[src/rtl/s_mem_writer.sv]
// S memory write controller: streams STP coefficients into a polynomial slot
// and zero-fills the whole memory on RST.
module s_mem_writer #(
    parameter int s_size    = 88,
    parameter int word_size = 16,
    parameter int n_slots   = 8,
    parameter int slot_len  = 11,
    localparam int AW = $clog2(s_size),
    localparam int SW = (n_slots > 1) ? $clog2(n_slots) : 1
) (
    input  logic                 clk,
    input  logic                 rst,
    input  logic                 start,
    input  logic [1:0]           instr,
    input  logic [SW-1:0]        slot,
    input  logic [3:0]           degree,
    input  logic [word_size-1:0] coef_data,
    input  logic                 coef_valid,
    output logic                 coef_ready,
    output logic                 wr_en_S,
    output logic [AW-1:0]        wr_addr_S,
    output logic [word_size-1:0] wr_data_S,
    output logic                 busy,
    output logic                 done,
    output logic                 error
);

    localparam logic [1:0] I_STP = 2'b00;
    localparam logic [1:0] I_RST = 2'b11;

    typedef enum logic [1:0] {IDLE, LOAD, CLEAR, DONE} state_e;

    state_e               state_q, state_d;
    logic [AW-1:0]        count_q, count_d;
    logic [AW-1:0]        base_q, base_d;
    logic [3:0]           last_q, last_d;
    logic                 wr_en_q, wr_en_d;
    logic [AW-1:0]        wr_addr_q, wr_addr_d;
    logic [word_size-1:0] wr_data_q, wr_data_d;
    logic                 error_q, error_d;

    logic stp_ok;
    logic hs;
    logic last_hit;
    logic clear_end;

    // Bounds are checked at 32 bits so a narrow slot field cannot wrap.
    assign stp_ok    = (32'(slot) < n_slots) && (32'(degree) < slot_len);
    assign hs        = coef_valid && coef_ready;
    assign last_hit  = (count_q == AW'(last_q));
    assign clear_end = (count_q == AW'(s_size - 1));

    always_ff @(posedge clk or negedge rst) begin
        if (!rst) begin
            state_q <= IDLE;
        end else begin
            state_q <= state_d;
        end
    end

    always_comb begin
        state_d = state_q;
        unique case (state_q)
            IDLE: begin
                if (start && instr == I_STP && stp_ok) begin
                    state_d = LOAD;
                end else if (start && instr == I_RST) begin
                    state_d = CLEAR;
                end
            end
            LOAD: begin
                if (hs && last_hit) begin
                    state_d = DONE;
                end
            end
            CLEAR: begin
                if (clear_end) begin
                    state_d = DONE;
                end
            end
            DONE: state_d = IDLE;
        endcase
    end

    always_comb begin
        coef_ready = (state_q == LOAD);
        busy       = (state_q != IDLE);
        done       = (state_q == DONE);
    end

    always_comb begin
        count_d   = count_q;
        base_d    = base_q;
        last_d    = last_q;
        wr_en_d   = 1'b0;
        wr_addr_d = wr_addr_q;
        wr_data_d = wr_data_q;
        error_d   = 1'b0;
        unique case (state_q)
            IDLE: begin
                if (start && instr == I_STP) begin
                    if (stp_ok) begin
                        base_d  = AW'(32'(slot) * slot_len);
                        last_d  = degree;
                        count_d = '0;
                    end else begin
                        error_d = 1'b1;
                    end
                end else if (start && instr == I_RST) begin
                    count_d = '0;
                end
            end
            LOAD: begin
                if (hs) begin
                    wr_en_d   = 1'b1;
                    wr_addr_d = base_q + count_q;
                    wr_data_d = coef_data;
                    count_d   = count_q + 1'b1;
                end
            end
            CLEAR: begin
                wr_en_d   = 1'b1;
                wr_addr_d = count_q;
                wr_data_d = '0;
                count_d   = count_q + 1'b1;
            end
            DONE: ;
        endcase
    end

    always_ff @(posedge clk or negedge rst) begin
        if (!rst) begin
            count_q   <= '0;
            base_q    <= '0;
            last_q    <= '0;
            wr_en_q   <= 1'b0;
            wr_addr_q <= '0;
            wr_data_q <= '0;
            error_q   <= 1'b0;
        end else begin
            count_q   <= count_d;
            base_q    <= base_d;
            last_q    <= last_d;
            wr_en_q   <= wr_en_d;
            wr_addr_q <= wr_addr_d;
            wr_data_q <= wr_data_d;
            error_q   <= error_d;
        end
    end

    assign wr_en_S   = wr_en_q;
    assign wr_addr_S = wr_addr_q;
    assign wr_data_S = wr_data_q;
    assign error     = error_q;

endmodule

[config.mk]
export PLATFORM = ihp-sg13g2
export DESIGN_NAME = s_mem_writer
export DESIGN_NICKNAME = d
export VERILOG_FILES = /design/src/rtl/s_mem_writer.sv
export SDC_FILE = /design/constraint.sdc
export NUM_CORES = 1
export LEC_CHECK = 0
export BUFFER_PORTS_ARGS = -buffer_cell sg13g2_buf_2
export CAP_MARGIN = 20
export CORE_ASPECT_RATIO = 1.25
export CORE_MARGIN = 24
export CORE_UTILIZATION = 51
export CTS_CLUSTER_DIAMETER = 150
export DETAILED_ROUTE_END_ITERATION = 8
export PLACE_DENSITY_LB_ADDON = 0.25
export SYNTH_ARGS = -nofsm -noshare
export SYNTH_HDL_FRONTEND = slang
export SYNTH_SLANG_ARGS = --single-unit
[constraint.sdc]
create_clock -name clk -period 1.2 [get_ports clk]
set_input_delay 0.3 -clock clk [delete_from_list [all_inputs] [get_ports clk]]
set_output_delay 0.3 -clock clk [all_outputs]
set_load 0.03 [all_outputs]
==> run metrics <==
FP Rows 28; Ys Warns 1; power density cells 1120 nW/um^2; cells after synthesis 331; Highest Clock Rate 804.7 MHz; CTS Hold Bufs 0; H-tree levels 3; Min-Delay Path Class in -> reg; CTS tree done; Slowest-stage cell, CP dfrbpq_2; net count after synthesis 360; Slew HR 89.97%; first-pass GRT wire length 16.24 mm; Seq pwr share 47.8%; Total Routing Usage GR 6.749%; post-synthesis mux area share 4.399%; vias in the first global route 2,554; compound-gate portion of the synthesized area 17.63%; Final Core Density 64.17%; unrepaired setup endpoints after global routing yes; Buffers on Ports 56; Fin Clk Skew 0.01270 ns; # IOs 57; Final nets 468; post-DR vias/cell 5.905; initial antenna violation count 0; setup ws final -0.04275 ns; placed standard-cell area 5743 um^2; Post-Syn Area 4950 um^2; Tap Cells 0; top-count cell post-synth o21ai_1; die area 21,530 um^2; Min Hold Slack 0.2415 ns; Remaining Overflow, GRT 0; hold-critical path depth 3; final period utilization 103.6%; Worst R2R Path Depth 7; clock-pin slew on the worst setup and hold paths 0.04 ns; post-synthesis sequential area ratio 44.54%; Worst Setup End Kind flip-flop; routed wire length 10.44 mm; clock sinks 45; total CTS buffers 9; largest net degree at the start of global routing 9; initial core utilization 53.24%; largest family of logic cells by synthesized area simple AND/OR/NAND/NOR gates; crit-path max FO 5; Placement Setup Slack -0.02190 ns; minimum clock period 1.243 ns; Die H 158.1 um; critical path arrival 1.33 ns; DRC errors left 0; largest stage delay on the critical path 0.19 ns; worst slew pin tran 0.2516 ns; root buffer cell buf_4; Comb pwr share 42.8%; Yosys cell types 32; crit path launch type flip-flop; share of cells above drive strength 1 21.14%; DP Wirelength 8.290 mm; critical-path cell list a22oi_1 > o21ai_1 > a221oi_1 > buf_2 > and2_1 > o21ai_1 > a221oi_1; register bit count reported by yosys 45; DRT Pass-1 Iters 4; core region area 9297 um^2; failing checks setup timing; later-pin clock latency in the skew report 0.23 ns; Final setup violation count 2; # diodes 0; Fin. Hold Viols 0; Max Slew Vio Count 0; P_sw 2.316 mW; Clk pwr share 9.4%; Max Root-Sink Buffers 2; XOR/XNOR Fraction of Synth Area 4.692%; Post-Route Setup TNS -0.06925 ns; WP data required 1.29 ns; largest cells by area after synthesis dfrbpq_1 (45%), o21ai_1 (8.8%), nand3_1 (5.1%), mux2_1 (4.4%), a21oi_1 (4.2%); mean post-synth cell area 14.95 um^2; Synth area leader dfrbpq_1; LEAKAGE 237.0 nW; die width 136.1 um; sw frac 34.67%; Synth Flop Type dfrbpq_1; RePlAce Congestion 0.4609; worst-case vdd ir drop 11,740 uV; fraction of the mapped netlist area in simple logic gates 20.71%; outcome finished, violations left; post-layout instance area 5966 um^2; Yosys top cell area share 44.54%; Synth top cells by count o21ai_1 (48), dfrbpq_1 (45), nand3_1 (28); Antenna Nets Post-Route 0; Internal Power 4.364 mW; Area Growth Syn to Fin 20.53%; WS Path Type reg -> reg; max-fanout violation count 0; First DRT Iteration DRCs 156; Max Cap Violations 0; wire per inst 23.73 um; vias 2,598
## cells in the final DEF, fill, tap and decap left out, types with 2 or more instances in the layout
cell and count:
and3_1 4, buf_1 49, dfrbpq_2 3, o21ai_1 48
mux2_1 12, nand4_1 4, nor2_2 2, nand3_1 28
nand2b_1 4, nor4_1 5, xor2_1 7, nand2_1 22
a22oi_1 6, dfrbpq_1 42, buf_4 11, a21oi_1 23
nor2_1 22, and2_1 4, nor3_1 3, nor2b_1 9
a21o_1 6, xnor2_1 9, inv_1 29, or2_1 3
buf_8 4, buf_2 67, a221oi_1 5, inv_2 2
## critical path: cells and delay by family (launching register included)
family	cells	cell delay (ns)
buf+inv	1	0.13
simple gates	1	0.11
compound gates	5	0.68
flops	1	0.19
## layout make-up
cell class              instances  area [um^2]
inverters                      28        156.0
flip-flops and latches         45         2210
multi-input cells             233         2366
clock inverters                 3        16.33
fillers                       505         3331
repair buffers                122         1087
clock buffers                   9        130.6
## worst paths after layout
path | from | endpoint | slack [ns]
setup / recovery | count_q[1]$_DFFE_PN0P_ | wr_addr_S[6]$_DFFE_PN0P_ | -0.04
hold / removal | coef_data[13] | wr_data_S[13]$_DFFE_PN0P_ | 0.24
setup reg to reg | count_q[1]$_DFFE_PN0P_ | wr_addr_S[6]$_DFFE_PN0P_ | -0.04
hold reg to reg | wr_data_S[15]$_DFFE_PN0P_ | wr_data_S[15]$_DFFE_PN0P_ | 0.29
max in group asynchronous | rst | count_q[0]$_DFFE_PN0P_ | 0.59
min in group asynchronous | rst | wr_data_S[9]$_DFFE_PN0P_ | 0.31
## through the flow
step / instances / power [mW]
after global placement: 424 / 5.913
after CTS: 437 / 6.638
final: 440 / 6.680
after detailed placement: 424 / 5.992
after floorplan: 331 / 5.042
after global routing: 440 / 7.112
## registers in the layout (all words and copies together) (netlist names)
signal	count
base_q	7
count_q	7
error	1
last_q	4
state_q	2
wr_addr_S	7
wr_data_S	16
wr_en_S	1
## power groups by stage
stage               combinational (mW)  sequential, mW  clock, mW
floorplan                         1.60            3.44          0
CTS                               2.81            3.19      0.643
global placement                  2.72            3.20          0
finish                            2.86            3.19      0.627
detailed placement                2.78            3.21          0
global route                      3.15            3.25      0.706
## routing by layer
layer	vias up	track usage (%)	wire length [um]
Metal4	4	0	324
Metal5	-	0	5
Metal3	62	9.050	3797
Metal2	1134	19.14	6315
Metal1	1398	-	-
## kinds of logic after synthesis
family          count (synthesis)
simple gates                  116
buf+inv                        53
compound gates                 89
mux                            12
flops                          45
xor+xnor                       16
## repair_timing
| action | 4_1_cts | 5_1_grt |
|---|---|---|
| resized for setup | 2 | 8 |
| setup buffers | 1 | 4 |
| setup endpoints to repair | 4 | 9 |
| pin swaps | 1 | 3 |
No activity file was read; power rests on OpenSTA's default activity.
